This design was run with a modified .lib file in place of the original IHP SG13G2 PDK's. Gate delays, capacitances and power were changed (see the excerpt below), so these are not the results of the original IHP SG13G2. The PDK's .lef, .gds and wire RC files are unchanged.

### src/rtl/integral_image_gen.sv
`default_nettype none
// ============================================================================
// Module   : integral_image_gen
// Purpose  : Streaming integral-image generator for one detection window.
//            Accepts raster-order pixels of a WINDOW_WIDTH x WINDOW_HEIGHT
//            window and emits ii(x,y) with row / window end-of-transfer flags.
// Ports    : clk, rst_n       - clock, asynchronous active-low reset
//            din_valid/ready  - pixel input handshake, din_data = pixel
//            dout_valid/ready - integral output handshake, dout_data = ii(x,y)
//            dout_eot[0]      - last pixel of a row
//            dout_eot[1]      - last pixel of the window
// Config   : INTEGRAL_SATURATE_EN - saturate each addition at 2^W_DATA-1
//            (otherwise additions wrap modulo 2^W_DATA).
// Revision : 1.0 - initial release
// ============================================================================
module integral_image_gen #(
  parameter int W_PIX         = 8,
  parameter int W_DATA        = 18,
  parameter int WINDOW_WIDTH  = 24,
  parameter int WINDOW_HEIGHT = 24
) (
  input  logic              clk,
  input  logic              rst_n,
  input  logic              din_valid,
  output logic              din_ready,
  input  logic [W_PIX-1:0]  din_data,
  output logic              dout_valid,
  input  logic              dout_ready,
  output logic [W_DATA-1:0] dout_data,
  output logic [1:0]        dout_eot
);

  localparam int c_XW = (WINDOW_WIDTH  > 1) ? $clog2(WINDOW_WIDTH)  : 1;
  localparam int c_YW = (WINDOW_HEIGHT > 1) ? $clog2(WINDOW_HEIGHT) : 1;
  localparam logic [c_XW-1:0] c_X_LAST = c_XW'(WINDOW_WIDTH - 1);
  localparam logic [c_YW-1:0] c_Y_LAST = c_YW'(WINDOW_HEIGHT - 1);

`ifdef INTEGRAL_SATURATE_EN
  function automatic logic [W_DATA-1:0] add_w(input logic [W_DATA-1:0] a,
                                              input logic [W_DATA-1:0] b);
    logic [W_DATA:0] s;
    s = {1'b0, a} + {1'b0, b};
    return s[W_DATA] ? {W_DATA{1'b1}} : s[W_DATA-1:0];
  endfunction
`else
  function automatic logic [W_DATA-1:0] add_w(input logic [W_DATA-1:0] a,
                                              input logic [W_DATA-1:0] b);
    return a + b;
  endfunction
`endif

  logic [c_XW-1:0]   r_x;
  logic [c_YW-1:0]   r_y;
  logic [W_DATA-1:0] r_row_acc;
  logic [W_DATA-1:0] r_line [WINDOW_WIDTH];
  logic              r_valid;
  logic [W_DATA-1:0] r_data;
  logic [1:0]        r_eot;

  logic              w_accept;
  logic              w_x_last;
  logic              w_y_last;
  logic [W_DATA-1:0] w_pix;
  logic [W_DATA-1:0] w_line_rd;
  logic [W_DATA-1:0] w_row_sum;
  logic [W_DATA-1:0] w_ii;

  // Single output stage: can take a new pixel whenever the stage is empty or
  // is being drained in the same cycle.
  assign din_ready = !r_valid || dout_ready;
  assign w_accept  = din_valid && din_ready;
  assign w_x_last  = (r_x == c_X_LAST);
  assign w_y_last  = (r_y == c_Y_LAST);
  assign w_pix     = W_DATA'(din_data);

  always_comb begin
    // First row of a window ignores whatever the line buffer still holds
    // from the previous window (or from before reset).
    w_line_rd = (r_y == '0) ? '0 : r_line[r_x];
    w_row_sum = add_w(r_row_acc, w_pix);
    w_ii      = add_w(w_row_sum, w_line_rd);
  end

  always_ff @(posedge clk or negedge rst_n) begin
    if (!rst_n) begin
      r_x       <= '0;
      r_y       <= '0;
      r_row_acc <= '0;
    end else if (w_accept) begin
      if (w_x_last) begin
        r_x       <= '0;
        r_row_acc <= '0;
        r_y       <= w_y_last ? '0 : r_y + 1'b1;
      end else begin
        r_x       <= r_x + 1'b1;
        r_row_acc <= w_row_sum;
      end
    end
  end

  // Line buffer has no reset; stale content is masked by the y == 0 select.
  always_ff @(posedge clk) begin
    if (w_accept) begin
      r_line[r_x] <= w_ii;
    end
  end

  always_ff @(posedge clk or negedge rst_n) begin
    if (!rst_n) begin
      r_valid <= 1'b0;
      r_data  <= '0;
      r_eot   <= 2'b00;
    end else if (w_accept) begin
      r_valid <= 1'b1;
      r_data  <= w_ii;
      r_eot   <= {w_x_last && w_y_last, w_x_last};
    end else if (dout_ready) begin
      r_valid <= 1'b0;
    end
  end

  assign dout_valid = r_valid;
  assign dout_data  = r_data;
  assign dout_eot   = r_eot;

endmodule
`default_nettype wire

### config.mk
export PLATFORM = ihp-sg13g2
export DESIGN_NAME = integral_image_gen
export DESIGN_NICKNAME = d
export VERILOG_FILES = /design/src/rtl/integral_image_gen.sv
export SDC_FILE = /design/constraint.sdc
export NUM_CORES = 1
export LEC_CHECK = 0
export BUFFER_PORTS_ARGS = -buffer_cell sg13g2_buf_2
export CAP_MARGIN = 20
export CORE_ASPECT_RATIO = 2
export CORE_MARGIN = 20
export CORE_UTILIZATION = 25
export DETAILED_ROUTE_END_ITERATION = 10
export GPL_TIMING_DRIVEN = 0
export LIB_FILES = /design/modified/sg13g2_stdcell_typ_1p20V_25C.lib
export PLACE_DENSITY = 0.46
export SETUP_SLACK_MARGIN = 0.5
export SYNTH_ARGS = -nofsm -noshare
export SYNTH_HDL_FRONTEND = slang
export SYNTH_SLANG_ARGS = --single-unit
### constraint.sdc
create_clock -name clk -period 3.1 [get_ports clk]
set_clock_uncertainty 0.15 [all_clocks]
set_input_delay 0.465 -clock clk [delete_from_list [all_inputs] [get_ports clk]]
set_output_delay 0.465 -clock clk [all_outputs]
set_load 0.01 [all_outputs]
### ihp-sg13g2_excerpts/config.mk
# From ihp-sg13g2/config.mk (excerpt)
# The design's config.mk overrides what is set with ?=.
export DONT_USE_CELLS += \
sg13g2_lgcp_1 \
sg13g2_sighold \
sg13g2_slgcp_1 \
sg13g2_dfrbp_2
export MIN_ROUTING_LAYER    ?= Metal2
export MAX_ROUTING_LAYER    ?= Metal5
### ihp-sg13g2_excerpts/tech.lef
# From ihp-sg13g2/lef/sg13g2_tech.lef (excerpt)
LAYER Metal2
  TYPE ROUTING ;
  DIRECTION VERTICAL ;
  PITCH 0.48 ;
  WIDTH 0.20 ;
END Metal2
LAYER Metal3
  TYPE ROUTING ;
  DIRECTION HORIZONTAL ;
  PITCH 0.42 ;
  WIDTH 0.20 ;
END Metal3
LAYER Metal4
  TYPE ROUTING ;
  DIRECTION VERTICAL ;
  PITCH 0.48 ;
  WIDTH 0.20 ;
END Metal4
LAYER Metal5
  TYPE ROUTING ;
  DIRECTION HORIZONTAL ;
  PITCH 0.42 ;
  WIDTH 0.20 ;
END Metal5
# From ihp-sg13g2/lef/sg13g2_stdcell.lef (excerpt)
SITE CoreSite
  CLASS CORE ;
  SIZE 0.48 BY 3.78 ;
END CoreSite
### ihp-sg13g2_excerpts/setRC.tcl
# From ihp-sg13g2/setRC.tcl (excerpt)
# kohm/um and pF/um, for estimates until the routed wires are extracted.
set_layer_rc -layer Metal2 -resistance 2.53519E-03 -capacitance 1.69121E-04
set_layer_rc -layer Metal3 -resistance 1.54329E-03 -capacitance 1.82832E-04
set_layer_rc -layer Metal4 -resistance 6.31424E-04 -capacitance 1.66454E-04
set_layer_rc -layer Metal5 -resistance 6.84051E-04 -capacitance 8.57431E-05
set_wire_rc -signal -resistance 2.07259E-03 -capacitance 1.73072E-04
set_wire_rc -clock -resistance 2.48603E-03 -capacitance 1.44812E-04
### ihp-sg13g2_excerpts/modified/cells.lib
/* modified .lib: these are not the original PDK's values */
/* Excerpt of the modified library that the flow read. It holds, for a selection of cell families,
   the type with the most instances after synthesis of run 1. It also covers part of the worst setup
   path after synthesis of run 1. Delay tables are given for some arcs of that path, cut to the rows
   and columns near its slews and loads. Where several tables fit an arc's edges, the slowest sets
   its delay; tables that set no delay on this path are left out. Further tables are examples, with
   their first few index points only. Other cells, attributes and tables are omitted. */
/* /design/modified/sg13g2_stdcell_typ_1p20V_25C.lib (modified) */
library (sg13g2_stdcell_typ_1p20V_25C) {
  delay_model : table_lookup;
  capacitive_load_unit (1,pf);
  leakage_power_unit : "1pW";
  time_unit : "1ns";
  voltage_unit : "1V";
  input_threshold_pct_fall : 50;
  input_threshold_pct_rise : 50;
  nom_voltage : 1.2;
  output_threshold_pct_fall : 50;
  output_threshold_pct_rise : 50;
  slew_lower_threshold_pct_fall : 20;
  slew_lower_threshold_pct_rise : 20;
  slew_upper_threshold_pct_fall : 80;
  slew_upper_threshold_pct_rise : 80;
  power_lut_template (POWER_7x7ds1) {
    variable_1 : input_transition_time;
    variable_2 : total_output_net_capacitance;
  }
  lu_table_template (TIMING_DELAY_7x7ds1) {
    variable_1 : input_net_transition;
    variable_2 : total_output_net_capacitance;
  }
  power_lut_template (passive_POWER_7x1ds1) {
    variable_1 : input_transition_time;
  }
  cell (sg13g2_a21oi_1) {
    area : 9.072;
    cell_leakage_power : 84.713;
    pin (Y) {
      direction : "output";
      function : "!((A1*A2)+B1)";
      internal_power () {
        related_pin : "B1";
        rise_power (POWER_7x7ds1) {
          index_1 ("0.0186, 0.0966, 0.174");
          index_2 ("0.001, 0.0234, 0.039");
          values ( \
            "0.00257959, 0.00309428, 0.0030468", \
            "0.00251122, 0.00280801, 0.00286326", \
            "0.00268836, 0.00271996, 0.0027884" \
          );
        }
      }
    }
    pin (A1) {
      direction : "input";
      capacitance : 0.00295364;
    }
    pin (A2) {
      direction : "input";
      capacitance : 0.0029885;
    }
    pin (B1) {
      direction : "input";
      capacitance : 0.00282072;
    }
  }
  cell (sg13g2_a221oi_1) {
    area : 14.5152;
    pin (Y) {
      direction : "output";
      function : "!((A1*A2)+(B1*B2)+C1)";
      timing () {
        related_pin : "A1";
        timing_sense : negative_unate;
        timing_type : combinational;
        when : "(A2 * B1 * !B2 * !C1)";
        cell_rise (TIMING_DELAY_7x7ds1) {
          index_1 ("0.0186, 0.0966, 0.174");
          index_2 ("0.001, 0.0234");
          values ( \
            "0.0918394, 0.264321", \
            "0.116218, 0.290508", \
            "0.133137, 0.310248" \
          );
        }
      }
    }
    pin (A1) {
      direction : "input";
      capacitance : 0.00290722;
    }
    pin (A2) {
      direction : "input";
      capacitance : 0.00294242;
    }
    pin (B1) {
      direction : "input";
      capacitance : 0.00286604;
    }
    pin (B2) {
      direction : "input";
      capacitance : 0.00296018;
    }
    pin (C1) {
      direction : "input";
      capacitance : 0.00279878;
    }
  }
  cell (sg13g2_and2_1) {
    area : 9.072;
    cell_leakage_power : 79.8138;
    pin (X) {
      direction : "output";
      function : "(A*B)";
    }
    pin (A) {
      direction : "input";
      capacitance : 0.00322905;
    }
    pin (B) {
      direction : "input";
      capacitance : 0.00322087;
    }
  }
  cell (sg13g2_and3_1) {
    area : 12.7008;
    pin (X) {
      direction : "output";
      function : "(A*B*C)";
      timing () {
        related_pin : "C";
        timing_sense : positive_unate;
        timing_type : combinational;
        cell_rise (TIMING_DELAY_7x7ds1) {
          index_1 ("0.0966, 0.174, 0.3294");
          index_2 ("0.001, 0.0234, 0.039");
          values ( \
            "0.14124, 0.222572, 0.26966", \
            "0.163474, 0.246365, 0.293724", \
            "0.197394, 0.283483, 0.330841" \
          );
        }
      }
    }
    pin (A) {
      direction : "input";
      capacitance : 0.00322036;
    }
    pin (B) {
      direction : "input";
      capacitance : 0.0031933;
    }
    pin (C) {
      direction : "input";
      capacitance : 0.00320355;
    }
  }
  cell (sg13g2_buf_1) {
    area : 7.2576;
    cell_leakage_power : 51.849;
    pin (X) {
      direction : "output";
      function : "A";
    }
    pin (A) {
      direction : "input";
      capacitance : 0.00271607;
    }
  }
  cell (sg13g2_buf_16) {
    area : 45.36;
    pin (X) {
      direction : "output";
      function : "A";
      timing () {
        related_pin : "A";
        timing_sense : positive_unate;
        timing_type : combinational;
        cell_rise (TIMING_DELAY_7x7ds1) {
          index_1 ("0.0186, 0.0966, 0.174");
          index_2 ("0.001, 0.3744");
          values ( \
            "0.0565293, 0.131241", \
            "0.0945461, 0.170464", \
            "0.119206, 0.19716" \
          );
        }
      }
    }
    pin (A) {
      direction : "input";
      capacitance : 0.0204599;
    }
  }
  cell (sg13g2_dfrbpq_1) {
    area : 48.9888;
    cell_leakage_power : 316.52;
    pin (Q) {
      direction : "output";
      function : "IQ";
      timing () {
        related_pin : "CLK";
        timing_sense : non_unate;
        timing_type : rising_edge;
        cell_rise (TIMING_DELAY_7x7ds1) {
          index_1 ("0.0186, 0.0966, 0.174");
          index_2 ("0.001, 0.0234, 0.039");
          values ( \
            "0.132865, 0.188323, 0.225141", \
            "0.164801, 0.220747, 0.257664", \
            "0.186619, 0.242462, 0.27937" \
          );
        }
      }
    }
    pin (CLK) {
      direction : "input";
      capacitance : 0.00288047;
      internal_power () {
        rise_power (passive_POWER_7x1ds1) {
          index_1 ("0.0186, 0.0966, 0.174");
          values ( \
            "0.0123724, 0.0119398, 0.0119693" \
          );
        }
      }
    }
    pin (D) {
      direction : "input";
      capacitance : 0.0014764;
    }
    pin (RESET_B) {
      direction : "input";
      capacitance : 0.00529013;
    }
    ff (IQ,IQN) {
      clear : "RESET_B'";
      clocked_on : "CLK";
      next_state : "D";
    }
  }
  cell (sg13g2_inv_1) {
    area : 5.4432;
    cell_leakage_power : 44.1022;
    pin (Y) {
      direction : "output";
      function : "!(A)";
      timing () {
        related_pin : "A";
        timing_sense : negative_unate;
        timing_type : combinational;
        cell_rise (TIMING_DELAY_7x7ds1) {
          index_1 ("0.0186, 0.0966");
          index_2 ("0.001, 0.0234, 0.039");
          values ( \
            "0.013984, 0.0577299, 0.0871332", \
            "0.0270867, 0.0866177, 0.117193" \
          );
        }
      }
    }
    pin (A) {
      direction : "input";
      capacitance : 0.00306817;
    }
  }
  cell (sg13g2_mux2_1) {
    area : 18.144;
    cell_leakage_power : 110.853;
    pin (X) {
      direction : "output";
      function : "(!S*A0)+(S*A1)";
      timing () {
        related_pin : "A0";
        timing_sense : positive_unate;
        timing_type : combinational;
        cell_rise (TIMING_DELAY_7x7ds1) {
          index_1 ("0.0186, 0.0966");
          index_2 ("0.001, 0.0234");
          values ( \
            "0.0839835, 0.159055", \
            "0.121735, 0.19716" \
          );
        }
      }
      internal_power () {
        related_pin : "S";
        rise_power (POWER_7x7ds1) {
          index_1 ("0.0186, 0.0966");
          index_2 ("0.001, 0.0234");
          values ( \
            "0.0173366, 0.0180636", \
            "0.0171622, 0.0178523" \
          );
        }
      }
    }
    pin (A0) {
      direction : "input";
      capacitance : 0.00291958;
    }
    pin (A1) {
      direction : "input";
      capacitance : 0.00302884;
    }
    pin (S) {
      direction : "input";
      capacitance : 0.00530283;
    }
  }
  cell (sg13g2_nand2_1) {
    area : 7.2576;
    cell_leakage_power : 63.3716;
    pin (Y) {
      direction : "output";
      function : "!(A*B)";
    }
    pin (A) {
      direction : "input";
      capacitance : 0.00352083;
    }
    pin (B) {
      direction : "input";
      capacitance : 0.00363331;
    }
  }
  cell (sg13g2_nand3b_1) {
    area : 12.7008;
    pin (Y) {
      direction : "output";
      function : "!(!A_N*B*C)";
      timing () {
        related_pin : "A_N";
        timing_sense : positive_unate;
        timing_type : combinational;
        cell_fall (TIMING_DELAY_7x7ds1) {
          index_1 ("0.0186, 0.0966, 0.174");
          index_2 ("0.001, 0.0234, 0.039");
          values ( \
            "0.0464503, 0.130575, 0.187501", \
            "0.0657025, 0.149839, 0.206927", \
            "0.0775505, 0.161732, 0.218935" \
          );
        }
      }
    }
    pin (A_N) {
      direction : "input";
      capacitance : 0.00271152;
    }
    pin (B) {
      direction : "input";
      capacitance : 0.00362717;
    }
    pin (C) {
      direction : "input";
      capacitance : 0.0036476;
    }
  }
  cell (sg13g2_nor2_1) {
    area : 7.2576;
    cell_leakage_power : 64.6803;
    pin (Y) {
      direction : "output";
      function : "!(A+B)";
    }
    pin (A) {
      direction : "input";
      capacitance : 0.00437858;
    }
    pin (B) {
      direction : "input";
      capacitance : 0.00420345;
    }
  }
  cell (sg13g2_nor4_2) {
    area : 21.7728;
    pin (Y) {
      direction : "output";
      function : "!(A+B+C+D)";
      timing () {
        related_pin : "D";
        timing_sense : negative_unate;
        timing_type : combinational;
        cell_rise (TIMING_DELAY_7x7ds1) {
          index_1 ("0.0186, 0.0966");
          index_2 ("0.001, 0.0468");
          values ( \
            "0.0361142, 0.19715", \
            "0.0501916, 0.212008" \
          );
        }
      }
    }
    pin (A) {
      direction : "input";
      capacitance : 0.00829279;
    }
    pin (B) {
      direction : "input";
      capacitance : 0.00823271;
    }
    pin (C) {
      direction : "input";
      capacitance : 0.00816777;
    }
    pin (D) {
      direction : "input";
      capacitance : 0.00796892;
    }
  }
  cell (sg13g2_o21ai_1) {
    area : 9.072;
    cell_leakage_power : 79.7832;
    pin (Y) {
      direction : "output";
      function : "!((A1+A2)*B1)";
      timing () {
        related_pin : "B1";
        timing_sense : negative_unate;
        timing_type : combinational;
        when : "(!A1 * A2)";
        cell_fall (TIMING_DELAY_7x7ds1) {
          index_1 ("0.0186, 0.0966");
          index_2 ("0.001, 0.0234");
          values ( \
            "0.0177088, 0.0727442", \
            "0.0297648, 0.0956449" \
          );
        }
      }
    }
    pin (A1) {
      direction : "input";
      capacitance : 0.00364127;
    }
    pin (A2) {
      direction : "input";
      capacitance : 0.00360785;
    }
    pin (B1) {
      direction : "input";
      capacitance : 0.0034664;
    }
  }
  cell (sg13g2_or2_1) {
    area : 9.072;
    cell_leakage_power : 52.8517;
    pin (X) {
      direction : "output";
      function : "(A+B)";
      timing () {
        related_pin : "A";
        timing_sense : positive_unate;
        timing_type : combinational;
        cell_rise (TIMING_DELAY_7x7ds1) {
          index_1 ("0.0186, 0.0966");
          index_2 ("0.001, 0.0234");
          values ( \
            "0.0479117, 0.10399", \
            "0.0795008, 0.136024" \
          );
        }
      }
    }
    pin (A) {
      direction : "input";
      capacitance : 0.00283906;
    }
    pin (B) {
      direction : "input";
      capacitance : 0.00264169;
    }
  }
  cell (sg13g2_tiehi) {
    area : 7.2576;
    cell_leakage_power : 23.2264;
    pin (L_HI) {
      direction : "output";
      function : "1";
    }
  }
  cell (sg13g2_xnor2_1) {
    area : 14.5152;
    cell_leakage_power : 124.651;
    pin (Y) {
      direction : "output";
      function : "!(A^B)";
      timing () {
        related_pin : "A";
        timing_sense : non_unate;
        timing_type : combinational;
        cell_rise (TIMING_DELAY_7x7ds1) {
          index_1 ("0.0186, 0.0966, 0.174");
          index_2 ("0.001, 0.0234");
          values ( \
            "0.0402531, 0.137947", \
            "0.060634, 0.161751", \
            "0.0732949, 0.182312" \
          );
        }
      }
    }
    pin (A) {
      direction : "input";
      capacitance : 0.00607153;
    }
    pin (B) {
      direction : "input";
      capacitance : 0.00549537;
    }
  }
}
Results with the modified .lib:
Word level (Yosys, flattened, before mapping)

Memories as Yosys holds them, arrays and structs flattened.
Index checks and enable logic that the tools add are counted.

Flip-flop bits (word level): 49
RAM bits: 432
Input bits: 12
Output and inout bits: 22
Word-level logic and storage cells: 28
Memories kept: 1

Memory list:

| memory | words | bits a word | read ports | clocked after Yosys merged registers in | write ports | RTL line | source |
|---|---|---|---|---|---|---|---|
| r_line | 24    | 18          | 1          | 0                                       | 1           | 55       | `logic [W_DATA-1:0] r_line [WINDOW_WIDTH];` |

$add $sub $neg: 4
Equality and inequality tests: 2
Mux-type cells: 8
Reductions and logical operators: 7

Operators with widths:

| kind                                        | number |
|---|---|
| two-way mux 18 bit                          | 2 |
| adder 18 bit                                | 1 |
| adder 18 x 8 -> 18 bit                      | 1 |
| adder 5 x 1 -> 5 bit, second input constant | 2 |
| == test 5 bit, second input constant        | 2 |
| two-way mux 5 bit                           | 2 |
| zero test 5 bit                             | 1 |
| two-way mux 1 bit                           | 4 |
| logical AND 1 bit                           | 2 |
| AND reduction 2 bit                         | 1 |
| nonzero test 2 bit                          | 1 |
| zero test 1 bit                             | 1 |
| logical OR 1 bit                            | 1 |

Depth between registers and ports, before layout

Gate-level depths: netlist of run 1.

Depth in word-level cells: 5
Depth in mapped cells: 26
Depth with buffers taken out: 16

Worst setup path after synthesis of run 1

No wires, ideal clock.

Kind: input-to-reg
Start: in din_data[1]
End: mem r_line[4][15]
Library setup time: 0.101 ns
Data arrival time: 2.694 ns
Data required time: 2.849 ns
Slack: 0.155 ns
Cell stages on the path: 25
Buffers on the path: 9
Cell sequence: buf_8 -> a22oi_1 -> o21ai_1 -> buf_4 -> a21oi_2 -> buf_8 -> a221oi_1 -> buf_2 -> a21oi_2 -> nor4_2 -> and3_1 -> buf_4 -> a21oi_2 -> a22oi_1 -> o21ai_1 -> buf_4 -> nand3b_1 -> buf_2 -> a21oi_2 -> a22oi_1 -> and2_1 -> a221oi_1 -> buf_8 -> buf_16 -> mux2_1

Longest elaborated chain between the ends: 2

RTL lines:

| element                | RTL line | source |
|---|---|---|
| start: declaration     | 26       | `input logic [W_PIX-1:0] din_data,` |
| adder 18 x 8 -> 18 bit | 48       | `return a + b;` |
| adder 18 bit           | 48       |  |
| end: declaration       | 55       |  |

Every way passes these cells.

Worst setup path in the final report of run 1

Start: reg r_x[0]
End: mem r_line[2][15]

Longest elaborated chain between the ends: 3

RTL lines:

| element                   | RTL line | source |
|---|---|---|
| start: declaration        | 52       | `logic [c_XW-1:0] r_x;` |
| start signal: assignment  | 95       | `r_x <= r_x + 1'b1;` |
| memory read (24 x 18 bit) | n/a      |  |
| two-way mux 18 bit        | 79       | `w_line_rd = (r_y == '0) ? '0 : r_line[r_x];` |
| adder 18 bit              | 48       |  |

Several ways; a longest one is shown, not always the timed one.

The excerpt's cells in the synthesized netlist of run 1

Instances and area:

| library cell                  | number | area (um2) |
|---|---|---|
| dfrbpq_1                      | 481    | 23563.6 |
| mux2_1                        | 389    | 7058.0 |
| nor2_1                        | 157    | 1139.4 |
| buf_1                         | 145    | 1052.4 |
| a21oi_1                       | 137    | 1242.9 |
| nand2_1                       | 129    | 936.2 |
| o21ai_1                       | 110    | 997.9 |
| xnor2_1                       | 41     | 595.1 |
| inv_1                         | 35     | 190.5 |
| and2_1                        | 20     | 181.4 |
| a221oi_1                      | 14     | 203.2 |
| or2_1                         | 9      | 81.6 |
| buf_16                        | 4      | 181.4 |
| nand3b_1                      | 4      | 50.8 |
| nor4_2                        | 3      | 65.3 |
| and3_1                        | 2      | 25.4 |
| tiehi                         | 1      | 7.3 |
| types not in the excerpt (21) | 369    | 6354.6 |
| total                         | 2050   | 43927.2 |

Cell delays on the worst setup path before layout of run 1

No wires, ideal clock.

Kind: input-to-reg
Arrival at the input port: 0.4650 ns

Arc by arc:

| library cell | pins   | transitions | slew at the input (ns) | fanout | output load (pF) | arc delay (ns) | arrival at the output (ns) |
|---|---|---|---|---|---|---|---|
| buf_8        | A->X   | rise->rise  | 0.0000                 | 5      | 0.0258           | 0.0571         | 0.5221 |
| a22oi_1      | A1->Y  | rise->fall  | 0.0258                 | 2      | 0.0075           | 0.0648         | 0.5869 |
| o21ai_1      | A2->Y  | fall->rise  | 0.0601                 | 1      | 0.0046           | 0.0581         | 0.6450 |
| buf_4        | A->X   | rise->rise  | 0.0507                 | 4      | 0.0186           | 0.1035         | 0.7485 |
| a21oi_2      | A2->Y  | rise->fall  | 0.0374                 | 1      | 0.0101           | 0.0578         | 0.8063 |
| buf_8        | A->X   | fall->fall  | 0.0440                 | 8      | 0.0247           | 0.0844         | 0.8907 |
| a221oi_1     | A1->Y  | fall->rise  | 0.0259                 | 1      | 0.0032           | 0.1110         | 1.0017 |
| buf_2        | A->X   | rise->rise  | 0.0947                 | 4      | 0.0190           | 0.1217         | 1.1235 |
| a21oi_2      | A2->Y  | rise->fall  | 0.0528                 | 2      | 0.0118           | 0.0661         | 1.1895 |
| nor4_2       | D->Y   | fall->rise  | 0.0484                 | 8      | 0.0366           | 0.1668         | 1.3563 |
| and3_1       | C->X   | rise->rise  | 0.2091                 | 1      | 0.0046           | 0.1847         | 1.5410 |
| buf_4        | A->X   | rise->rise  | 0.0440                 | 5      | 0.0210           | 0.1019         | 1.6428 |
| a21oi_2      | B1->Y  | rise->fall  | 0.0395                 | 3      | 0.0095           | 0.0314         | 1.6742 |
| a22oi_1      | A1->Y  | fall->rise  | 0.0454                 | 1      | 0.0036           | 0.0679         | 1.7421 |
| o21ai_1      | B1->Y  | rise->fall  | 0.0609                 | 1      | 0.0042           | 0.0331         | 1.7752 |
| buf_4        | A->X   | fall->fall  | 0.0332                 | 9      | 0.0386           | 0.0966         | 1.8718 |
| nand3b_1     | A_N->Y | fall->fall  | 0.0445                 | 1      | 0.0031           | 0.0607         | 1.9325 |
| buf_2        | A->X   | fall->fall  | 0.0351                 | 4      | 0.0165           | 0.0906         | 2.0231 |
| a21oi_2      | A2->Y  | fall->rise  | 0.0390                 | 1      | 0.0031           | 0.0555         | 2.0786 |
| a22oi_1      | B1->Y  | rise->fall  | 0.0361                 | 2      | 0.0072           | 0.0618         | 2.1403 |
| and2_1       | B->X   | fall->fall  | 0.0607                 | 1      | 0.0029           | 0.0916         | 2.2319 |
| a221oi_1     | B1->Y  | fall->rise  | 0.0234                 | 1      | 0.0104           | 0.1564         | 2.3884 |
| buf_8        | A->X   | rise->rise  | 0.1704                 | 7      | 0.0564           | 0.1411         | 2.5295 |
| buf_16       | A->X   | rise->rise  | 0.0476                 | 10     | 0.0305           | 0.0766         | 2.6061 |
| mux2_1       | A0->X  | rise->rise  | 0.0232                 | 1      | 0.0015           | 0.0878         | 2.6938 |

Data arrival time: 2.6938 ns
Data required time: 2.8493 ns
Slack: 0.1554 ns

Results with the modified .lib:
==> run_summary.xml, run 1 <==
<?xml version="1.0" encoding="UTF-8"?>
<metrics>
  <group name="drt">
    <metric name="postRouteAntennaNets" unit="">0</metric>
    <metric name="routed_length_on_metal2" unit="mm">82.7</metric>
    <metric name="detail_route.drc_violations" unit="">0</metric>
    <metric name="drt_pre_antenna_iters" unit="">5</metric>
    <metric name="dr_wl_metal4" unit="mm">16.5</metric>
    <metric name="overall_via_count_from_detail_route" unit="">19800</metric>
    <metric name="metal3RoutedLength" unit="mm">43.2</metric>
    <metric name="drt-total-wl" unit="mm">143</metric>
    <metric name="routed_wire_length_per_instance" unit="um">47.9</metric>
    <metric name="post_drt_via_cell_ratio" unit="">6.64</metric>
    <metric name="number_of_violations_reported_at_the_end_of_detailed_routing_iteration_0" unit="">1576</metric>
  </group>
  <group name="die">
    <metric name="die-width" unit="um">336</metric>
    <metric name="placeableCoreArea" unit="um2">175000</metric>
    <metric name="die_area" unit="um2">213000</metric>
    <metric name="die_y" unit="um">633</metric>
    <metric name="io_pins" unit="">34</metric>
    <metric name="num_rows" unit="">156</metric>
    <metric name="floorplan.initialDensity" unit="%">25.2</metric>
    <metric name="tap_count" unit="">0</metric>
  </group>
  <group name="power_and_ir_drop">
    <metric name="intPower" unit="mW">31.1</metric>
    <metric name="power_switching_share" unit="%">21.5</metric>
    <metric name="power.clock.fraction" unit="%">22.4</metric>
    <metric name="vdd.ir_drop.worst" unit="mV">16.6</metric>
    <metric name="pwr_density_cell" unit="nW/um2">633</metric>
    <metric name="combPwrFrac" unit="%">45.3</metric>
    <metric name="seq_power_share" unit="%">32.4</metric>
    <metric name="leakage" unit="nW">3170</metric>
    <metric name="power.switching" unit="mW">8.55</metric>
  </group>
  <group name="final_layout">
    <metric name="final.fill_count" unit="">10600</metric>
    <metric name="layout.cells.most_common" unit="">sg13g2_dfrbpq_1</metric>
    <metric name="leading_cell_types_in_the_layout_fill_and_taps_excluded" unit="">sg13g2_dfrbpq_1, sg13g2_tiehi, sg13g2_mux2_1</metric>
    <metric name="final_core_utilization" unit="%">35.9</metric>
    <metric name="final_nets" unit="">2983</metric>
    <metric name="final_cell_area" unit="um2">62700</metric>
    <metric name="post_route_cells_drive_above_1_share" unit="%">22.8</metric>
    <metric name="layout-area-overhead-vs-synth" unit="%">42.8</metric>
  </group>
  <group name="critical_path">
    <metric name="crit_type" unit="">flip-flop to flip-flop</metric>
    <metric name="crit_slowest_cell" unit="">sg13g2_mux4_1</metric>
    <metric name="timing.critical_path.arrival" unit="ns">3.67</metric>
    <metric name="cp_data_required_time" unit="ns">3.21</metric>
    <metric name="timing.critical_path.mode_cell" unit="">sg13g2_buf_16</metric>
    <metric name="startpoint_type" unit="">flip-flop</metric>
    <metric name="rr_worst_depth" unit="">28</metric>
    <metric name="worst_reg_to_reg_setup_slack" unit="ns">-0.46</metric>
    <metric name="timing.critical_path.slowest_cell_delay" unit="ns">0.26</metric>
    <metric name="maximum_fanout_encountered_on_the_critical_timing_path" unit="">7</metric>
    <metric name="setup.worst_path.end_class" unit="">flip-flop</metric>
  </group>
  <group name="sta">
    <metric name="timing_max_transition_violations_final" unit="">0</metric>
    <metric name="max_freq" unit="MHz">281</metric>
    <metric name="drv_fanout" unit="">1</metric>
    <metric name="timing.hold.ws" unit="ns">0.0692</metric>
    <metric name="finalCritPeriodShare" unit="%">115</metric>
    <metric name="worst_slew_pin_slew" unit="ns">0.532</metric>
    <metric name="rsz0062_at_grt" unit="">true</metric>
    <metric name="finalWorstPathRequiredPeriod" unit="ns">3.56</metric>
    <metric name="timing.final.ws_setup" unit="ns">-0.462</metric>
    <metric name="final_hold_viol_count" unit="">0</metric>
    <metric name="setup-violations-final" unit="">202</metric>
    <metric name="max-slew-margin-rel" unit="%">78.8</metric>
  </group>
  <group name="grt">
    <metric name="grt_max_degree" unit="">17</metric>
    <metric name="grt_pass1_vias" unit="">18500</metric>
    <metric name="grt.overflow.total" unit="">0</metric>
    <metric name="wire_length_of_the_first_global_routing_pass" unit="mm">187</metric>
    <metric name="antenna_found_initial" unit="">0</metric>
    <metric name="total_global_routing_track_utilization" unit="%">8.51</metric>
  </group>
  <group name="placed_design">
    <metric name="dp_hpwl" unit="mm">110</metric>
    <metric name="finalWeightedCongestion" unit="">0.464</metric>
    <metric name="placement.cell_area" unit="um2">48600</metric>
    <metric name="port-buffer-count" unit="">29</metric>
  </group>
  <group name="yosys">
    <metric name="ys.flop_type" unit="">sg13g2_dfrbpq_1</metric>
    <metric name="post_synth_inst_count" unit="">2050</metric>
    <metric name="syn_area_per_cell" unit="um2">21.4</metric>
    <metric name="synth_sequential_area_ratio" unit="%">53.6</metric>
    <metric name="total_standard_cell_area_after_synthesis" unit="um2">43900</metric>
    <metric name="synth_cell_type_count" unit="">38</metric>
    <metric name="synth-warning-count" unit="">1</metric>
    <metric name="synth_seq_cells" unit="">481</metric>
  </group>
  <group name="outcome">
    <metric name="violations" unit="">max-fanout violations, negative setup slack</metric>
    <metric name="outcome" unit="">finished, violations left</metric>
  </group>
  <group name="cts">
    <metric name="cts_sinks" unit="">481</metric>
    <metric name="ctsHtreeMaxLevel" unit="">4</metric>
    <metric name="cts.reportedPaths.clkPinSlew" unit="ns">0.03</metric>
    <metric name="clk-insertion-delay-late" unit="ns">0.37</metric>
    <metric name="cts_root_buf" unit="">sg13g2_buf_16</metric>
    <metric name="clk_path_buf_depth" unit="">3</metric>
    <metric name="cts.hold.buffers_added" unit="">0</metric>
    <metric name="tritoncts.num_buffers" unit="">78</metric>
    <metric name="tritoncts" unit="">done</metric>
  </group>
  <group name="flow_run">
    <metric name="cap_viol_max_count" unit="">0</metric>
  </group>
  <group name="hold_path">
    <metric name="worstHoldPathCells" unit="">2</metric>
    <metric name="timing.hold.worst.class" unit="">flip-flop to flip-flop</metric>
  </group>
</metrics>
==> worst paths after layout <==
kind                                    start            end
worst min register to register  r_line[8][14]  r_line[8][14]
max in group asynchronous               rst_n    dout_eot[0]
min in group asynchronous               rst_n  r_row_acc[16]
worst max register to register         r_x[0]  r_line[2][15]
worst max-delay path                   r_x[0]  r_line[2][15]
worst min-delay path            r_line[8][14]  r_line[8][14]
==> metal layers <==
metal / vias to the layer above / track usage, % / share of wire [%]
Metal1: 9157 / - / -
Metal3: 889 / 9.22 / 30
Metal2: 9691 / 24.0 / 58
Metal5: - / 0 / 0.051
Metal4: 18 / 2.58 / 12
==> flip-flops by register name, summed over array words and instances (netlist names) <==
signal,cells
dout_data,18
r_row_acc,18
dout_eot,2
r_line,432
dout_valid,1
r_y,5
r_x,5
==> logic make-up (layout without fill, tap and decap cells) <==
| family | Yosys count | in the layout | share of synthesized area, % |
|---|---|---|---|
| simple gates | 465 | 465 | 8.84 |
| flops | 481 | 481 | 53.6 |
| compound gates | 314 | 314 | 6.98 |
| buf+inv | 269 | 762 | 6.10 |
| mux | 464 | 464 | 22.6 |
| other cells | 1 | 433 | 0.0165 |
| xor+xnor | 56 | 56 | 1.85 |
==> layout make-up <==
cell class | instances | area [um2] | area share, %
diodes | 1 | 5.44 | 0.00868
plain buffers | 233 | 5480 | 8.74
clock buffers | 82 | 3720 | 5.93
clock inverters | 1 | 5.44 | 0.00868
inverters | 36 | 201 | 0.321
multi-input cells | 1299 | 18200 | 28.9
flip-flops and latches | 481 | 23600 | 37.6
tie cells | 432 | 3140 | 5.00
repair buffers | 410 | 8460 | 13.5
==> synth_stat cells (all sizes together) (17+ instances only) <==
master,n,area (um2)
inv,36,198
a22oi,34,369
nor3,17,161
nand3,70,635
buf,233,2480
xnor2,41,595
a21oi,143,1330
mux2,389,7060
nand2,129,936
and2,20,181
o21ai,110,998
mux4,75,2860
nor2,158,1150
dfrbpq,481,23600
==> repair_timing <==
action	CTS	global route
setup endpoints to repair	480	469
resized for setup	696	343
gates cloned	0	0
setup buffers	130	97
pin swaps	53	47
==> worst max-delay path, delay by kind of cell, from the launching register on <==
kind            cells  cell delay, ns
buf+inv            13            1.27
simple gates        6            0.53
xor+xnor            1            0.10
flops               1            0.19
mux                 3            0.52
compound gates      5            0.70
==> power groups by stage <==
stage / sequential [mW] / combinational [mW] / clock, mW
after floorplan: 12.7 / 7.78 / 0
after global placement: 12.8 / 10.1 / 0
after detailed placement: 12.9 / 10.9 / 0
after CTS: 12.8 / 15.9 / 8.89
after global routing: 13.0 / 18.6 / 9.12
final: 12.9 / 18.0 / 8.88
==> stage by stage <==
step                      setup slack [ns]  setup TNS [ns]  std cells  total power, mW
after detailed placement             -4.19        -1671.81       2664             23.8
final                               -0.462          -54.69       2975             39.7
after global routing                -0.653          -93.74       2974             40.7
after floorplan                      0.163               0       2481             20.5
after global placement              -0.922         -200.53       2510             22.9
after CTS                           -0.426          -40.84       2877             37.6
No activity file was read; power rests on OpenSTA's default activity.
==> inputs of run 2 (changes only) <==
--- a/config.mk
+++ b/config.mk
@@ -15,6 +15,7 @@
 export LIB_FILES = /design/modified/sg13g2_stdcell_typ_1p20V_25C.lib
 export PLACE_DENSITY = 0.46
 export SETUP_SLACK_MARGIN = 0.5
+export SKIP_CTS_REPAIR_TIMING = 1
 export SYNTH_ARGS = -nofsm -noshare
 export SYNTH_HDL_FRONTEND = slang
 export SYNTH_SLANG_ARGS = --single-unit
Results with the modified .lib:
==> run 2 against run 1 <==
Against the previous run:
- the run still ends with max-fanout violations, negative setup slack unresolved
- flip-flop and latch count did not move
- sequential power hardly changed
- die area did not move
- worst hold slack improved by 0.0010 ns
- non-clock buffer count fell by 122
- maximum frequency shrank 4.3%
- final area shrank 8.7%
- count of clock-buffer cells in the layout is the same
- via count decreased by 3.5%
- sequential share of layout area grew 3.6 points
- cell count down 4.1%
- clock power about the same
- critical endpoint is now r_line[9][15]
- largest cell class unchanged
==> run_summary.xml, run 2 (same netlist as run 1, synthesis figures left out) <==
<?xml version="1.0" encoding="UTF-8"?>
<metrics>
  <group name="outcome">
    <metric name="outcome" unit="">finished, violations left</metric>
    <metric name="violations" unit="">max-fanout violations, negative setup slack</metric>
  </group>
  <group name="grt">
    <metric name="total_global_routing_track_utilization" unit="%">8.23</metric>
    <metric name="grt_max_degree" unit="">17</metric>
    <metric name="wire_length_of_the_first_global_routing_pass" unit="mm">180</metric>
    <metric name="antenna_found_initial" unit="">0</metric>
    <metric name="grt.overflow.total" unit="">0</metric>
    <metric name="grt_pass1_vias" unit="">17800</metric>
  </group>
  <group name="sta">
    <metric name="timing_max_transition_violations_final" unit="">0</metric>
    <metric name="drv_fanout" unit="">1</metric>
    <metric name="timing.hold.ws" unit="ns">0.0703</metric>
    <metric name="finalWorstPathRequiredPeriod" unit="ns">3.72</metric>
    <metric name="setup-violations-final" unit="">224</metric>
    <metric name="rsz0062_at_grt" unit="">true</metric>
    <metric name="max-slew-margin-rel" unit="%">79.8</metric>
    <metric name="timing.final.ws_setup" unit="ns">-0.624</metric>
    <metric name="worst_slew_pin_slew" unit="ns">0.506</metric>
    <metric name="max_freq" unit="MHz">269</metric>
    <metric name="final_hold_viol_count" unit="">0</metric>
    <metric name="finalCritPeriodShare" unit="%">120</metric>
  </group>
  <group name="cts">
    <metric name="tritoncts" unit="">done</metric>
    <metric name="cts_sinks" unit="">481</metric>
    <metric name="ctsHtreeMaxLevel" unit="">4</metric>
    <metric name="cts_root_buf" unit="">sg13g2_buf_16</metric>
    <metric name="clk-insertion-delay-late" unit="ns">0.37</metric>
    <metric name="tritoncts.num_buffers" unit="">78</metric>
    <metric name="clk_path_buf_depth" unit="">3</metric>
    <metric name="cts.reportedPaths.clkPinSlew" unit="ns">0.03</metric>
  </group>
  <group name="power_and_ir_drop">
    <metric name="vdd.ir_drop.worst" unit="mV">12.8</metric>
    <metric name="leakage" unit="nW">3230</metric>
    <metric name="finalPower" unit="mW">36.1</metric>
    <metric name="pwr_density_cell" unit="nW/um2">630</metric>
  </group>
  <group name="placed_design">
    <metric name="port-buffer-count" unit="">29</metric>
    <metric name="dp_cells" unit="">2664</metric>
    <metric name="dp_hpwl" unit="mm">110</metric>
    <metric name="finalWeightedCongestion" unit="">0.464</metric>
  </group>
  <group name="die">
    <metric name="tap_count" unit="">0</metric>
    <metric name="placeableCoreArea" unit="um2">175000</metric>
    <metric name="io_pins" unit="">34</metric>
    <metric name="num_rows" unit="">156</metric>
    <metric name="die-width" unit="um">336</metric>
    <metric name="die_y" unit="um">633</metric>
    <metric name="floorplan.initialDensity" unit="%">25.2</metric>
    <metric name="die_area" unit="um2">213000</metric>
  </group>
  <group name="critical_path">
    <metric name="timing.critical_path.mode_cell" unit="">sg13g2_buf_8</metric>
    <metric name="cp_data_required_time" unit="ns">3.21</metric>
    <metric name="timing.critical_path.arrival" unit="ns">3.84</metric>
    <metric name="crit_slowest_cell" unit="">sg13g2_a221oi_1</metric>
    <metric name="startpoint_type" unit="">flip-flop</metric>
    <metric name="setup.worst_path.end_class" unit="">flip-flop</metric>
    <metric name="maximum_fanout_encountered_on_the_critical_timing_path" unit="">8</metric>
    <metric name="setup.worst_path.start" unit="">r_x[1]</metric>
    <metric name="crit_type" unit="">flip-flop to flip-flop</metric>
    <metric name="worstReg2RegStart" unit="">r_x[1]</metric>
    <metric name="timing.critical_path.slowest_cell_delay" unit="ns">0.26</metric>
  </group>
  <group name="drt">
    <metric name="dr_wl_metal4" unit="mm">14.8</metric>
    <metric name="drt_pre_antenna_iters" unit="">5</metric>
    <metric name="metal3RoutedLength" unit="mm">41.9</metric>
    <metric name="routed_length_on_metal2" unit="mm">80.3</metric>
    <metric name="number_of_violations_reported_at_the_end_of_detailed_routing_iteration_0" unit="">1668</metric>
    <metric name="post_drt_via_cell_ratio" unit="">6.68</metric>
    <metric name="routed_wire_length_per_instance" unit="um">48.1</metric>
    <metric name="overall_via_count_from_detail_route" unit="">19100</metric>
    <metric name="postRouteAntennaNets" unit="">0</metric>
    <metric name="detail_route.drc_violations" unit="">0</metric>
    <metric name="drt-total-wl" unit="mm">137</metric>
  </group>
  <group name="final_layout">
    <metric name="finalNonFillerCells" unit="">2853</metric>
    <metric name="final.fill_count" unit="">11100</metric>
    <metric name="layout-area-overhead-vs-synth" unit="%">30.4</metric>
    <metric name="top_register" unit="">r_line</metric>
    <metric name="leading_cell_types_in_the_layout_fill_and_taps_excluded" unit="">sg13g2_dfrbpq_1, sg13g2_tiehi, sg13g2_mux2_1</metric>
    <metric name="final_core_utilization" unit="%">32.8</metric>
    <metric name="layout.cells.most_common" unit="">sg13g2_dfrbpq_1</metric>
    <metric name="largest_reg_flops" unit="">432</metric>
    <metric name="final_nets" unit="">2861</metric>
    <metric name="post_route_cells_drive_above_1_share" unit="%">16.7</metric>
  </group>
  <group name="hold_path">
    <metric name="timing.hold.worst.class" unit="">flip-flop to flip-flop</metric>
    <metric name="timing.hold.worst.start" unit="">r_line[0][4]</metric>
  </group>
  <group name="flow_run">
    <metric name="cap_viol_max_count" unit="">0</metric>
  </group>
</metrics>
## run 2: where the power goes
group / internal [mW] / switching [mW]
clock: 6.65 / 2.22
sequential: 12.2 / 0.654
combinational: 9.29 / 5.08
total: 28.1 / 7.95
## run 2: worst max-delay path: cells and delay by family, from the launching register on
kind | cells | cell delay [ns]
buffers and inverters | 15 | 1.78
AOI/OAI and AO/OA | 6 | 0.66
muxes | 3 | 0.45
and+or+nand+nor | 5 | 0.42
DFF | 1 | 0.15
## run 2: cell type report
| class | count | area [um2] | share of cell area (%) |
|---|---|---|---|
| Sequential cell | 481 | 23600 | 41.1 |
| Timing Repair Buffer | 288 | 4600 | 8.04 |
| Tie cell | 432 | 3140 | 5.47 |
| Inverter | 36 | 200 | 0.348 |
| Buffer | 233 | 4180 | 7.29 |
| Multi-Input combinational cell | 1299 | 17900 | 31.2 |
| Antenna cell | 1 | 5.44 | 0.00950 |
| Clock inverter | 1 | 5.44 | 0.00950 |
| Clock buffer | 82 | 3720 | 6.49 |
## run 2: routing by layer
metal	global-route usage, %	part of all wire [%]	up-vias
Metal5	0	0.047	-
Metal4	2.22	11	6
Metal3	8.96	31	792
Metal2	23.4	59	9357
Metal1	-	-	8909
## run 2: path summary, 6_finish.rpt
path,to,cells after the start,slack [ns]
setup reg to reg,r_line[9][15],29,-0.62
hold reg to reg,r_line[0][4],2,0.07
max in group asynchronous,dout_eot[0],4,1.67
min in group asynchronous,r_row_acc[16],2,0.48
setup / recovery,r_line[9][15],29,-0.62
hold / removal,r_line[0][4],2,0.07
## run 2: through the flow
stage	setup WS [ns]	TNS, ns	instance area (um2)
6_report	-0.624	-55.75	57300
4_1_cts	-4.20	-1678.53	52300
5_1_grt	-0.820	-104.89	57300
2_1_floorplan	0.163	0	47200
3_5_place_dp	-4.19	-1671.81	48600
3_3_place_gp	-0.922	-200.53	47500
==> inputs of run 3 (changes only) <==
--- a/config.mk
+++ b/config.mk
@@ -10,6 +10,7 @@
 export CORE_ASPECT_RATIO = 2
 export CORE_MARGIN = 20
 export CORE_UTILIZATION = 25
+export CTS_BUF_LIST = sg13g2_buf_8
 export DETAILED_ROUTE_END_ITERATION = 10
 export GPL_TIMING_DRIVEN = 0
 export LIB_FILES = /design/modified/sg13g2_stdcell_typ_1p20V_25C.lib
Results with the modified .lib:
==> run 3 against run 2 <==
Against the previous run:
- maximum frequency grew 2.1%
- via count grew 0.12%
- critical endpoint is now r_line[21][17]
- first-iteration DRC count shrank 6.0%
- the run still ends with max-fanout violations, negative setup slack unresolved
- worst hold slack gained 0.00076 ns
- sequential power is essentially flat
- power shrank 9.2%
- combinational power grew 3%
- register-to-register slack gained 0.08 ns
- largest power group unchanged
==> run_summary.xml, run 3 (same netlist as run 1, synthesis figures left out) <==
<?xml version="1.0" encoding="UTF-8"?>
<metrics>
  <group name="outcome">
    <metric name="outcome" unit="">finished, violations left</metric>
    <metric name="violations" unit="">max-fanout violations, negative setup slack</metric>
  </group>
  <group name="final_layout">
    <metric name="leading_cell_types_in_the_layout_fill_and_taps_excluded" unit="">sg13g2_dfrbpq_1, sg13g2_tiehi, sg13g2_mux2_1</metric>
    <metric name="largest_reg_flops" unit="">432</metric>
    <metric name="layout.cells.most_common" unit="">sg13g2_dfrbpq_1</metric>
    <metric name="layout-area-overhead-vs-synth" unit="%">26.3</metric>
    <metric name="final.fill_count" unit="">11200</metric>
    <metric name="multi_input_logic_area" unit="um2">17900</metric>
    <metric name="post_route_cells_drive_above_1_share" unit="%">16.4</metric>
    <metric name="final_nets" unit="">2861</metric>
    <metric name="register_area" unit="um2">23600</metric>
    <metric name="top_register" unit="">r_line</metric>
    <metric name="diodes" unit="">0</metric>
  </group>
  <group name="die">
    <metric name="floorplan.initialDensity" unit="%">25.2</metric>
    <metric name="die-width" unit="um">336</metric>
    <metric name="die_y" unit="um">633</metric>
    <metric name="io_pins" unit="">34</metric>
    <metric name="die_area" unit="um2">213000</metric>
    <metric name="placeableCoreArea" unit="um2">175000</metric>
    <metric name="num_rows" unit="">156</metric>
    <metric name="tap_count" unit="">0</metric>
  </group>
  <group name="critical_path">
    <metric name="crit_slowest_cell" unit="">sg13g2_dfrbpq_2</metric>
    <metric name="cp_data_required_time" unit="ns">3.24</metric>
    <metric name="maximum_fanout_encountered_on_the_critical_timing_path" unit="">8</metric>
    <metric name="setup.worst_path.end_class" unit="">flip-flop</metric>
    <metric name="timing.critical_path.arrival" unit="ns">3.79</metric>
    <metric name="worst_reg_to_reg_setup_slack" unit="ns">-0.55</metric>
    <metric name="startpoint_type" unit="">flip-flop</metric>
    <metric name="timing.critical_path.slowest_cell_delay" unit="ns">0.19</metric>
    <metric name="timing.critical_path.mode_cell" unit="">sg13g2_buf_8</metric>
    <metric name="crit_type" unit="">flip-flop to flip-flop</metric>
  </group>
  <group name="power_and_ir_drop">
    <metric name="vdd.ir_drop.worst" unit="mV">7.16</metric>
    <metric name="combPwrFrac" unit="%">45.1</metric>
    <metric name="power.switching" unit="mW">7.63</metric>
    <metric name="pwr_density_cell" unit="nW/um2">591</metric>
    <metric name="power_switching_share" unit="%">23.3</metric>
    <metric name="finalPower" unit="mW">32.8</metric>
    <metric name="intPower" unit="mW">25.1</metric>
    <metric name="leakage" unit="nW">3240</metric>
    <metric name="power.clock.fraction" unit="%">15.8</metric>
    <metric name="seq_power_share" unit="%">39.1</metric>
  </group>
  <group name="drt">
    <metric name="drt_pre_antenna_iters" unit="">4</metric>
    <metric name="detail_route.drc_violations" unit="">0</metric>
    <metric name="routed_wire_length_per_instance" unit="um">48.1</metric>
    <metric name="drt-total-wl" unit="mm">137</metric>
    <metric name="top_layer_in_use" unit="">Metal5</metric>
    <metric name="dr_wl_metal4" unit="mm">13.5</metric>
    <metric name="metal3RoutedLength" unit="mm">41.8</metric>
    <metric name="post_drt_via_cell_ratio" unit="">6.69</metric>
    <metric name="overall_via_count_from_detail_route" unit="">19100</metric>
    <metric name="number_of_violations_reported_at_the_end_of_detailed_routing_iteration_0" unit="">1568</metric>
    <metric name="routed_length_on_metal2" unit="mm">81.7</metric>
    <metric name="postRouteAntennaNets" unit="">0</metric>
  </group>
  <group name="sta">
    <metric name="setup-violations-final" unit="">217</metric>
    <metric name="max_freq" unit="MHz">274</metric>
    <metric name="max-slew-margin-rel" unit="%">80.4</metric>
    <metric name="finalCritPeriodShare" unit="%">118</metric>
    <metric name="rsz0062_at_grt" unit="">true</metric>
    <metric name="worst_slew_pin_slew" unit="ns">0.491</metric>
    <metric name="timing_max_transition_violations_final" unit="">0</metric>
    <metric name="finalWorstPathRequiredPeriod" unit="ns">3.65</metric>
    <metric name="timing.final.ws_setup" unit="ns">-0.546</metric>
    <metric name="final_hold_viol_count" unit="">0</metric>
    <metric name="drv_fanout" unit="">1</metric>
  </group>
  <group name="cts">
    <metric name="tritoncts" unit="">done</metric>
    <metric name="cts_root_buf" unit="">sg13g2_buf_8</metric>
    <metric name="clk_path_buf_depth" unit="">3</metric>
    <metric name="cts_sinks" unit="">481</metric>
    <metric name="ctsHtreeMaxLevel" unit="">4</metric>
    <metric name="cts.reportedPaths.clkPinSlew" unit="ns">0.04</metric>
    <metric name="clk-insertion-delay-late" unit="ns">0.40</metric>
    <metric name="tritoncts.num_buffers" unit="">78</metric>
  </group>
  <group name="grt">
    <metric name="grt.overflow.total" unit="">0</metric>
    <metric name="grt_pass1_vias" unit="">17800</metric>
    <metric name="grt_max_degree" unit="">17</metric>
    <metric name="antenna_found_initial" unit="">1</metric>
    <metric name="wire_length_of_the_first_global_routing_pass" unit="mm">180</metric>
    <metric name="total_global_routing_track_utilization" unit="%">8.22</metric>
  </group>
  <group name="placed_design">
    <metric name="dp_hpwl" unit="mm">110</metric>
    <metric name="port-buffer-count" unit="">29</metric>
    <metric name="preCtsSetupSlack" unit="ns">-4.19</metric>
    <metric name="finalWeightedCongestion" unit="">0.464</metric>
  </group>
  <group name="hold_path">
    <metric name="timing.hold.worst.class" unit="">flip-flop to flip-flop</metric>
  </group>
  <group name="flow_run">
    <metric name="cap_viol_max_count" unit="">0</metric>
  </group>
</metrics>
==> run 3: changes by cell type in the layout (fill, tap and decap cells not counted), sizes merged <==
| cell | change |
|---|---|
| inv | +1 |
| dlygate4sd3 | +1 |
| buf | -2 |
| antennanp | -1 |
==> run 3: worst max-delay path, delay by kind of cell (launching register included) <==
| kind | cells | cell delay [ns] |
|---|---|---|
| buf+inv | 15 | 1.35 |
| flops | 1 | 0.19 |
| xor+xnor | 1 | 0.11 |
| mux | 2 | 0.29 |
| compound gates | 6 | 0.67 |
| simple gates | 7 | 0.78 |
==> run 3: final timing paths <==
path,start,to,depth (start not counted)
worst min register to register,r_line[8][14],r_line[8][14],2
max in group asynchronous,rst_n,dout_eot[0],4
worst min-delay path,r_line[8][14],r_line[8][14],2
worst max register to register,r_x[0],r_line[21][17],31
min in group asynchronous,rst_n,r_row_acc[16],2
worst max-delay path,r_x[0],r_line[21][17],31
==> run 3: layout make-up <==
cell class                      count  area share (%)
Buffer                            233            7.33
Clock buffer                       81            3.44
Clock inverter                      2          0.0425
Inverter                           36           0.360
Multi-Input combinational cell   1299            32.2
Sequential cell                   481            42.5
Tie cell                          432            5.65
Timing Repair Buffer              288            8.48
==> run 3: through the flow <==
stage | std cells | TNS (ns) | area (um2) | utilization [%] | hold WS (ns)
6_report | 2852 | -49.31 | 55500 | 31.8 | 0.0710
3_3_place_gp | 2510 | -200.53 | 47500 | 27.2 | 0.0595
4_1_cts | 2747 | -1688.36 | 50500 | 28.9 | -0.00269
3_5_place_dp | 2664 | -1671.81 | 48600 | 27.8 | 0.0624
2_1_floorplan | 2481 | 0 | 47200 | - | 0.0534
5_1_grt | 2852 | -117.91 | 55500 | 31.8 | 0.0149
==> run 3: power groups by stage <==
stage	sequential, mW	clock [mW]	combinational, mW
floorplan	12.7	0	7.78
global placement	12.8	0	10.1
detailed placement	12.9	0	10.9
CTS	12.8	5.19	11.0
global route	12.9	5.42	15.4
finish	12.8	5.18	14.8
==> run 3: layer usage <==
metal	vias to the layer above	GRT usage [%]
Metal1	8882	-
Metal2	9392	23.6
Metal3	801	8.94
Metal4	12	2.10
Metal5	-	0
